<file path="config.mk">
export PLATFORM = asap7
export DESIGN_NAME = priority_encoder_8x3_flat
export DESIGN_NICKNAME = d
export VERILOG_FILES = /design/src/rtl/priority_encoder_8x3_if.sv /design/src/rtl/priority_encoder_8x3.sv /design/src/flat_wrapper.sv
export SDC_FILE = /design/constraint.sdc
export NUM_CORES = 1
export LEC_CHECK = 0
export ABC_AREA = 1
export BUFFER_PORTS_ARGS = -buffer_cell BUFx4_ASAP7_75t_R
export CORE_MARGIN = 1
export CORE_UTILIZATION = 47
export CORNER = WC
export CTS_CLUSTER_DIAMETER = 40
export DETAILED_ROUTE_END_ITERATION = 10
export GPL_TIMING_DRIVEN = 0
export PLACE_DENSITY = 0.7
export SYNTH_ARGS = -nofsm -noshare
export SYNTH_HDL_FRONTEND = slang
export SYNTH_SLANG_ARGS = --single-unit
</file>
<file path="constraint.sdc">
# times in ps, capacitances in fF
create_clock -name clk -period 562 [get_ports clk]
set_input_delay 56.2 -clock clk [delete_from_list [all_inputs] [get_ports clk]]
set_output_delay 56.2 -clock clk [all_outputs]
set_load 3 [all_outputs]
</file>
<file path="src/rtl/priority_encoder_8x3_if.sv">
// Request/issue bus of the 8x3 priority encoder: capture side (E, D),
// consumer ready (R) and the registered index/valid/busy outputs.
interface priority_encoder_8x3_if;
  logic       E;
  logic [7:0] D;
  logic       R;
  logic [2:0] A;
  logic       V;
  logic       B;

  modport master (output E, output D, output R, input A, input V, input B);
  modport slave  (input E, input D, input R, output A, output V, output B);
endinterface

</file>
<file path="src/rtl/priority_encoder_8x3.sv">
// Sequential 8-to-3 priority encoder: sticky pending register drained one
// index per valid/ready handshake, highest index first.
module priority_encoder_8x3 (
  input  logic                  clk,
  input  logic                  rst,
  priority_encoder_8x3_if.slave bus
);

  typedef enum logic [0:0] {
    IDLE = 1'b0,
    HOLD = 1'b1
  } state_e;

  state_e     state_q, state_d;
  logic [7:0] p_q, p_d;
  logic [2:0] a_q, a_d;
  logic       v_q, v_d;
  logic       b_q, b_d;
  logic       issue_s;
  logic [7:0] clr_s;

  function automatic logic [2:0] sel_idx(input logic [7:0] p);
    logic [2:0] idx;
    idx = 3'd0;
    for (int i = 0; i < 8; i++) begin
      if (p[i]) begin
        idx = 3'(i);
      end else begin
        idx = idx;
      end
    end
    return idx;
  endfunction

  function automatic logic [7:0] onehot(input logic [2:0] idx);
    return 8'd1 << idx;
  endfunction

  // Next-state, issue decision and pending-register update.
  always_comb begin
    state_d = state_q;
    a_d     = a_q;
    v_d     = v_q;
    issue_s = 1'b0;
    case (state_q)
      IDLE: begin
        if (p_q != 8'h00) begin
          issue_s = 1'b1;
          state_d = HOLD;
          v_d     = 1'b1;
        end else begin
          state_d = IDLE;
        end
      end
      HOLD: begin
        if (!bus.R) begin
          state_d = HOLD;
        end else if (p_q != 8'h00) begin
          // p_q already excludes the index sitting in A unless it was re-armed.
          issue_s = 1'b1;
        end else begin
          v_d     = 1'b0;
          state_d = IDLE;
        end
      end
      default: begin
        state_d = IDLE;
        v_d     = 1'b0;
      end
    endcase
    if (issue_s) begin
      a_d   = sel_idx(p_q);
      clr_s = onehot(sel_idx(p_q));
    end else begin
      clr_s = 8'h00;
    end
    p_d = (p_q & ~clr_s) | (bus.E ? bus.D : 8'h00);
    b_d = |p_d;
  end

  // State and output registers.
  always_ff @(posedge clk) begin
    if (rst) begin
      state_q <= IDLE;
      p_q     <= 8'h00;
      a_q     <= 3'd0;
      v_q     <= 1'b0;
      b_q     <= 1'b0;
    end else begin
      state_q <= state_d;
      p_q     <= p_d;
      a_q     <= a_d;
      v_q     <= v_d;
      b_q     <= b_d;
    end
  end

  assign bus.A = a_q;
  assign bus.V = v_q;
  assign bus.B = b_q;

endmodule

</file>
<file path="src/flat_wrapper.sv">
// flat-port wrapper written by rule: the top's interface ports become plain ports
module priority_encoder_8x3_flat 
  (clk, rst, bus_E, bus_D, bus_R, bus_A, bus_V, bus_B);
  priority_encoder_8x3_if bus_i ();
  input  logic clk;
  input  logic rst;
  input wire logic [$bits(bus_i.E)-1:0] bus_E;
  input wire logic [$bits(bus_i.D)-1:0] bus_D;
  input wire logic [$bits(bus_i.R)-1:0] bus_R;
  output wire logic [$bits(bus_i.A)-1:0] bus_A;
  output wire logic [$bits(bus_i.V)-1:0] bus_V;
  output wire logic [$bits(bus_i.B)-1:0] bus_B;
  assign bus_i.E = bus_E;
  assign bus_i.D = bus_D;
  assign bus_i.R = bus_R;
  assign bus_A = bus_i.A;
  assign bus_V = bus_i.V;
  assign bus_B = bus_i.B;
  priority_encoder_8x3 u_core (.clk(clk), .rst(rst), .bus(bus_i));
endmodule
</file>
# == Yosys cells after proc, flatten, opt, wreduce, memory -nomap -nowiden ==
# Index checks and enable logic that the tools add are counted.
# word_totals
elab_cells,35
in_bits,12
reg_bits,14
# op_classes
n_eq_ne,3
n_shift,1
n_reduce_logical,3
bitwise_logic,4
muxes,19
# ops
op,n
3-bit 2-to-1 mux,7
8-bit 2-to-1 mux,2
8-bit AND,1
8-bit inverter,1
8-bit bitwise OR,1
8-bit nonzero test,1
8-bit OR reduction,1
1-bit by 3-bit << shifter with 8-bit output (first input constant),1
1-bit 2-to-1 mux,7
1-bit case mux with 2 select lines,3
2-bit inequality test (second input constant),2
3-bit AND reduction,1
2-bit by 1-bit inequality test with 1-bit output (second input constant),1
1-bit inverter,1

# == Logic depth before layout (Yosys ltp) ==
# Gate-level depths: netlist of the first run.
# depth
ltp_word,14
ltp_mapped,10
depth_no_buf,10

# == Least setup slack after synthesis of the first run ==
# No wires, ideal clock.
# synth_path
path_kind,register to register
start,register u_core.p_q[2]
end,"register u_core.b_q, in the netlist u_core.bus.B"
period_less_slack_ps,380.5
path_buffers,0
stages_incl_launch_ff,11
setup_ps,29.9
required_ps,532.1
arrival_time_ps,350.6
slack_ps,181.5
cell_sequence,DFFHQNx1 > NAND2x2 > INVx2 > OAI21x1 > INVx4 > AND2x4 > NAND2x2 > AOI21x1 > NAND2x1 > NOR2x1 > AOI21x1
# synth_via
elab_chain_len,13
# synth_lines
item,line_no,source
start: declaration,priority_encoder_8x3.sv:15,"logic [7:0] p_q, p_d;"
start signal: assignment,priority_encoder_8x3.sv:91,p_q <= p_d;
3-bit 2-to-1 mux (6 in a row),priority_encoder_8x3.sv:26,if (p[i]) begin
3-bit 2-to-1 mux,priority_encoder_8x3.sv:71,if (issue_s) begin
1-bit by 3-bit << shifter with 8-bit output,priority_encoder_8x3.sv:36,return 8'd1 << idx;
8-bit 2-to-1 mux,priority_encoder_8x3.sv:71,
8-bit inverter,priority_encoder_8x3.sv:77,p_d = (p_q & ~clr_s) | (bus.E ? bus.D : 8'h00);
8-bit AND *,priority_encoder_8x3.sv:77,
8-bit bitwise OR *,priority_encoder_8x3.sv:77,
8-bit OR reduction *,priority_encoder_8x3.sv:78,b_d = |p_d;
end signal: assignment,priority_encoder_8x3.sv:88,b_q <= 1'b0;
end signal: assignment,priority_encoder_8x3.sv:94,b_q <= b_d;
end: declaration,priority_encoder_8x3.sv:18,"logic b_q, b_d;"
# Every way passes the cells marked *; elsewhere a longest branch is shown, timed or not. The select of a mux whose other input is x is not followed.
# A chain may end at the register's enable or synchronous reset.

# == Final worst setup path of the first run ==
# Ends and elaborated chain as after synthesis.

==> results of run 1 <==
## routing by layer
layer / vias up / track usage / wire length [um]
M1: 346 / - / -
M7: - / 0 / 0
M5: 0 / 0.0333 / 11
M2: 428 / 0.107 / 77
M3: 28 / 0.100 / 88
M4: 14 / 0.0250 / 12
M6: 0 / 0 / 0
## power groups by stage
| stage | registers (W) | logic, W | clock network (W) |
|---|---|---|---|
| after detailed placement | 0.0000286 | 0.0000233 | 0 |
| after CTS | 0.0000277 | 0.0000234 | 0.0000117 |
| after global routing | 0.0000278 | 0.0000244 | 0.0000124 |
| final | 0.0000277 | 0.0000231 | 0.0000118 |
| after floorplan | 0.0000284 | 0.0000186 | 0 |
| after global placement | 0.0000285 | 0.0000231 | 0 |
## stage by stage
| step | power [W] | setup slack (ps) | area, um^2 | utilization |
|---|---|---|---|---|
| 2_1_floorplan | 0.0000471 | 182 | 12.3 | - |
| 3_3_place_gp | 0.0000516 | 158 | 14.8 | 0.599 |
| 3_5_place_dp | 0.0000519 | 157 | 14.8 | 0.599 |
| 4_1_cts | 0.0000628 | 154 | 15.0 | 0.608 |
| 5_1_grt | 0.0000646 | 138 | 15.0 | 0.608 |
| 6_report | 0.0000626 | 155 | 15.0 | 0.608 |
## cell usage after synthesis
cell      count  share of area
INVx4         1         0.0071
DFFHQNx1     14           0.33
INVx1        17          0.060
NOR3x2        1          0.024
OA21x2        5          0.041
NAND2x1      14           0.10
OAI21x1       8          0.076
NOR2x1       10          0.071
NAND2x2       3          0.036
INVx2         2         0.0095
NOR3x1        3          0.039
AO21x1        1         0.0071
NAND3x1       1          0.013
BUFx2         2          0.012
AND2x4        1          0.012
AOI21x1      10          0.095
AOI221x1      1          0.017
AND2x2        7          0.050
## cells in the final DEF (no fill, tap or decap)
master,Yosys,routed
NOR3x2,1,1
OA21x2,5,5
NAND2x2,3,3
NOR2x1,10,10
AOI221x1,1,1
NAND2x1,14,14
AOI21x1,10,10
INVx1,17,17
NAND3x1,1,1
OAI21x1,8,8
NOR3x1,3,3
DFFHQNx1,14,14
AND2x4,1,1
INVx4,1,1
AND2x2,7,7
BUFx2,2,5
BUFx4,0,14
INVx2,2,2
AO21x1,1,1
## worst reg2reg max path: stages, from the launching register on
cell	delay, ps
DFFHQNx1	116
NAND2x2	36
INVx2	15
OAI21x1	54
INVx4	28
AND2x4	37
NAND2x2	14
AOI21x1	22
NAND2x1	26
NOR2x1	25
AOI21x1	18
## sequential cells by signal, summed over array words and instances (netlist names)
register / count
u_core.bus.B: 1
u_core.p_q: 8
u_core.bus.V: 1
u_core.state_q: 1
u_core.bus.A: 3
## final cells by class
cell class	count	area share
Multi-Input combinational cell	65	0.475
Sequential cell	14	0.272
Timing Repair Buffer	14	0.0952
Tap cell	36	0.0700
Inverter	20	0.0632
Clock buffer	3	0.0146
Buffer	2	0.00972
## how the worst max path moves through the flow
stage	startpoint	to	slack, ps
after detailed placement	u_core.p_q[2]	u_core.bus.B	157
after CTS	u_core.p_q[2]	u_core.bus.B	154
after floorplan	u_core.p_q[2]	u_core.bus.B	182
final	u_core.p_q[2]	u_core.bus.B	155
after global placement	u_core.p_q[2]	u_core.bus.B	158
after global routing	u_core.p_q[2]	u_core.bus.B	138
## cell families (layout without fill, tap and decap cells)
group                  Yosys count  after routing
buffers and inverters           22             39
flip-flops                      14             14
AO/OA/AOI/OAI                   25             25
AND/OR/NAND/NOR                 40             40
==> summary.md, run 1 <==
| Metric | Value |
|---|---|
| Status | complete, no violations |
| Sequential-to-total area share from yosys stat | 0.332 |
| CP Data Arrival Time | 453 ps |
| CP Class | reg -> reg |
| DR iter-0 viols | 1 |
| I/O pin total | 17 |
| VDD IR max | 1.74 mV |
| Post-Syn Nets | approximately 110 |
| Register Area | 4.08 um^2 |
| Critical path's slowest cell | DFFHQNx1 |
| Compound-Gate Fraction of Synth Area | 0.236 |
| Final wirelength | about 190 um |
| Net switching power | between 0.00002 and 0.000025 W |
| Seq pwr share | 0.443 |
| Final nets | 132 |
| Cts repair resizes | 0 |
| Setup Fix Bufs, Post-CTS | 0 |
| CP required | 608 ps |
| Overall via count from detail_route | 816 |
| # setup viols final | 0 |
| ANT nets after route | 0 |
| Leakage | 157 nW |
| Delay-heaviest family, CP | simple AND/OR/NAND/NOR gates |
| Starting Density | 0.499 |
| Sw Share | 0.358 |
| R2R cell count | 10 |
| Worst hold endpoint | u_core.bus.B |
| Slew Viols, Final | 0 |
| CP bufs+invs | 2 |
| Final Non-Filler Cells | 154 |
| Cell count after placement | 151 |
| Layout cell share with drive strength beyond 1 | 0.331 |
| Sink Count | 14 |
| Slew margin rel. | 0.670 |
| CTS H-tree lvls | 1 |
| Mapped cell area | 12.3 um^2 |
| # fillers | 156 |
| Hold Crit Class | in -> reg |
| Die H | 7.12 um |
| Core footprint | 24.7 um^2 |
| RSZ-0062 raised after global routing | false |
| Vias in the first global route | 866 |
| Peak Freq | 2450 MHz |
| CTS clk-pin slew, worst paths | 41 ps |
| CTS tree | built |
| Worst slew pin tran | 106 ps |
| Ys Warns | 1 |
| Final worst path period share | 0.725 |
| Crit path launch type | register |
| Die W | ~7.1 um |
| Total gr overflow | 0 |
| Diode count | 0 |
| Combinational family with the most area after synthesis | simple AND/OR/NAND/NOR gates |
| Area Growth Syn to Fin | 21.9% |
| CP Capture Type | register |
| Power density cells | ~4200 nW/um^2 |
| Final Hold Viols | 0 |
| Cts-stage hold buffer count | 0 |
| Inserted Clock Buffers | 3 |
| Die area | between 50 and 60 um^2 |
| # rows | 18 |
| First-pass GRT wire length | ~330 um |
| Synth Register Bits | 14 |
| Clk pwr share | 0.188 |
| Max incr delay on CP | approximately 120 ps |
| Post-Synthesis Cells | 101 |
| Critical path, cell by cell | NAND2x2, INVx2, OAI21x1, INVx4, AND2x4, NAND2x2, AOI21x1, NAND2x1, NOR2x1, AOI21x1 |
| Fin Setup TNS | 0 ps |
| DR pass1 iterations | 2 |
| Xor/xnor cell area share of the yosys netlist | 0 |
| Multi-input logic area | 7.13 um^2 |
| FF-to-FF setup slack | 155 ps |
| Worst-case clock skew | 5.00 ps |
| Post-DP HPWL | 159 um |
| Clk Latency, worst-skew pair | between 60 and 70 ps |
| Vias per cell | about 5.3 |
| CP max FO | 5 |
| I/O Buffers | 14 |
| Worst reg2reg endpoint | u_core.bus.B |
| Hold Worst Slack | approximately 34 ps |
| Max cap viols | 0 |
| Simple-Gate Fraction of Synth Area | 0.344 |
| Worst Min Path Start | rst |
| Crit. path cell count | 10 |
| Adder-cell area share of the yosys netlist | 0 |
| Gpl congestion | 0.497 |
| DRC viols | 0 |
| Avg Inst Size Synth | 0.122 um^2 |
| Detail-routed net length per standard cell | 1.23 um |
| Tot GR Track Use | 0.0539 |
| Synth cell types | 18 |
| Clock Path Buffers | 2 |
| RR Startpoint | u_core.p_q[2] |
| CTS Root Cell | BUFx2 |
| Hold Path Depth | 2 |
| Minimum clock period | between 400 and 500 ps |
| Cell-internal power | 0.0000400 W |
| Logic pwr share | 0.369 |
| Largest net degree at the start of global routing | 11 |
Note: power is estimated with default switching activity, not from simulation.
==> run 2, diff against run 1 <==
==> constraint.sdc (replaced) <==
# times in ps, capacitances in fF
create_clock -name clk -period 380 [get_ports clk]
set_input_delay 38 -clock clk [delete_from_list [all_inputs] [get_ports clk]]
set_output_delay 38 -clock clk [all_outputs]
set_load 3 [all_outputs]
==> run 2 against run 1 <==
  * Sequential share of layout area down 1.6 points
  * Final area grew 6.3%
  * Die area is the same
  * Sequential cell count stayed put
  * Largest power group unchanged
  * Highest routed layer unchanged
==> summary.md, run 2 (same netlist as run 1, synthesis figures left out) <==
| Metric | Value |
|---|---|
| CTS tree | built |
| Detail-routed net length per standard cell | 1.17 um (-5.3%) |
| # rows | 18 (unchanged) |
| M4 Use GR | 0.0334 (+0.00835) |
| M3 WL post-DR | 97 um (+10%) |
| Critical path, cell by cell | NAND2x2, INVx2, OAI21x1, INVx4, AND2x4, NAND2x2, AOI21x1, NAND2x1, NOR2x1, AOI21x1 |
| Die W | 7.12 um (unchanged) |
| CP Capture Type | register |
| DR iter-0 viols | 6 (+5) |
| Inserted Clock Buffers | 3 (unchanged) |
| Slew Viols, Final | 0 (unchanged) |
| Vias in the first global route | 965 (+11%) |
| CTS H-tree lvls | 1 (unchanged) |
| Area Growth Syn to Fin | 29.6% |
| I/O Buffers | 14 (unchanged) |
| Tot GR Track Use | 0.0566 (+0.00264) |
| Most frequent cells in the layout | INVx1, BUFx2, NAND2x1, BUFx4, DFFHQNx1 |
| CTS Root Cell | BUFx2 |
| DRC viols | 0 (unchanged) |
| Critical path's slowest cell | DFFHQNx1 |
| Leakage | 172 nW (+9.3%) |
| First-pass GRT wire length | 354 um (+6.0%) |
| Final nets | 143 (+8.3%) |
| Peak Freq | 2650 MHz (+7.8%) |
| Post-DP HPWL | 159 um (-0.38%) |
| Status | complete, no violations |
| Final Hold Viols | 0 (unchanged) |
| Top reg by flops | u_core.p_q |
| I/O pin total | 17 (unchanged) |
| Worst slew pin tran | 104 ps (-1.11 ps) |
| Max incr delay on CP | 102 ps (-14 ps) |
| M2 wire length | 73 um (-5.2%) |
| Diode count | 0 (unchanged) |
| VDD IR max | 2.96 mV (+70%) |
| ANT nets after route | 0 (unchanged) |
| Core footprint | 24.7 um^2 (unchanged) |
| DR pass1 iterations | 2 (unchanged) |
| Overall via count from detail_route | 879 (+7.7%) |
| CP Data Arrival Time | 424 ps (-29 ps) |
| Starting Density | 0.499 (unchanged) |
| Sink Count | 14 (unchanged) |
| Slew margin rel. | 0.674 (+0.00348) |
| M3 GRT Util | 0.117 (+0.0170) |
| Vias per cell | 5.30 (about the same) |
| Placed cell areas | 14.8 um^2 (unchanged) |
| Layout cell share with drive strength beyond 1 | 0.400 (+0.0695) |
| CP Class | reg -> reg |
| Peak-usage layer in the global routing report | M3 |
| Gpl congestion | 0.496 (-0.24%) |
| Clk Latency, worst-skew pair | 64 ps (about the same) |
| Final wirelength | 194 um (+2.1%) |
| Die H | 7.12 um (unchanged) |
| Largest net degree at the start of global routing | 11 (unchanged) |
| Cts-stage hold buffer count | 0 (unchanged) |
| Crit path launch type | register |
| Design Area, Final | 16.0 um^2 (+6.3%) |
| Final worst path period share | 0.994 (+0.270) |
| RSZ-0062 raised after global routing | true |
| Final Util | 0.647 (+0.0384) |
| Die area | 50.6 um^2 (unchanged) |
| Fin Setup TNS | 0 ps (unchanged) |
| CP bufs+invs | 2 (unchanged) |
| Most common cell after layout, fill and taps aside | INVx1 |
| Max cap viols | 0 (unchanged) |
| Total gr overflow | 0 (unchanged) |
| CP required | 426 ps (-182 ps) |
| Max reg flops | 8 (unchanged) |
| Final Non-Filler Cells | 166 (+7.8%) |
| CP max FO | 5 (unchanged) |
| M2 Track Usage GR | 0.102 (-0.00491) |
| Hold Crit Class | in -> reg |
| Worst-case clock skew | 5.52 ps (+0.515 ps) |
| Power density cells | 6220 nW/um^2 (+49%) |
| M4 routed WL | 14 um (+17%) |
| CTS clk-pin slew, worst paths | 41 ps (about the same) |
| Minimum clock period | 378 ps (-29.5 ps) |
| Clock Path Buffers | 2 (unchanged) |
| Delay-heaviest family, CP | simple AND/OR/NAND/NOR gates |
| # setup viols final | 0 (unchanged) |
| Cell count after placement | 151 (unchanged) |
==> run 2: through the flow <==
stage	total power (W)	hold slack, ps	setup WS (ps)
after floorplan	0.0000695	57.9	-0.456
after global placement	0.0000763	90.2	-23.8
after detailed placement	0.0000766	90.9	-24.8
after CTS	0.0000991	14.1	0.153
after global routing	0.000103	14.7	-13.7
final	0.0000993	13.8	2.10
==> run 2: final timing paths <==
check / from / cells past startpoint / to / slack (ps)
hold / removal: rst / 2 / u_core.bus.B / 14
setup reg to reg: u_core.p_q[2] / 10 / u_core.bus.B / 2
setup / recovery: u_core.p_q[2] / 10 / u_core.bus.B / 2
hold reg to reg: u_core.bus.V / 1 / u_core.bus.V / 96
==> run 2: timing repair <==
| action | 4_1_cts | 5_1_grt |
|---|---|---|
| setup endpoints to repair | 1 | 2 |
| resized for setup | 0 | 1 |
| setup buffers | 8 | 3 |
| pin swaps | 2 | 6 |
==> run 2: per-layer routing <==
metal  vias to the layer above  share of wire
M3                          26           0.50
M6                           0              0
M7                           -              0
M4                          14          0.072
M5                           0          0.046
M1                         369              -
M2                         470           0.38
==> run 2: area by class of cell <==
| cell class | count | area (um^2) |
|---|---|---|
| fillers | 136 | 8.72 |
| multi-input cells | 65 | 7.13 |
| flip-flops and latches | 14 | 4.08 |
| repair buffers | 25 | 2.25 |
| well taps | 36 | 1.05 |
| inverters | 20 | 0.962 |
| clock buffers | 4 | 0.335 |
| plain buffers | 2 | 0.146 |
==> run 2: report_power, final <==
| group | internal [W] | switching (W) | total (W) |
|---|---|---|---|
| Combinational | 0.0000166 | 0.0000208 | 0.0000376 |
| Sequential | 0.0000384 | 0.00000201 | 0.0000404 |
| Clock | 0.0000100 | 0.0000112 | 0.0000212 |
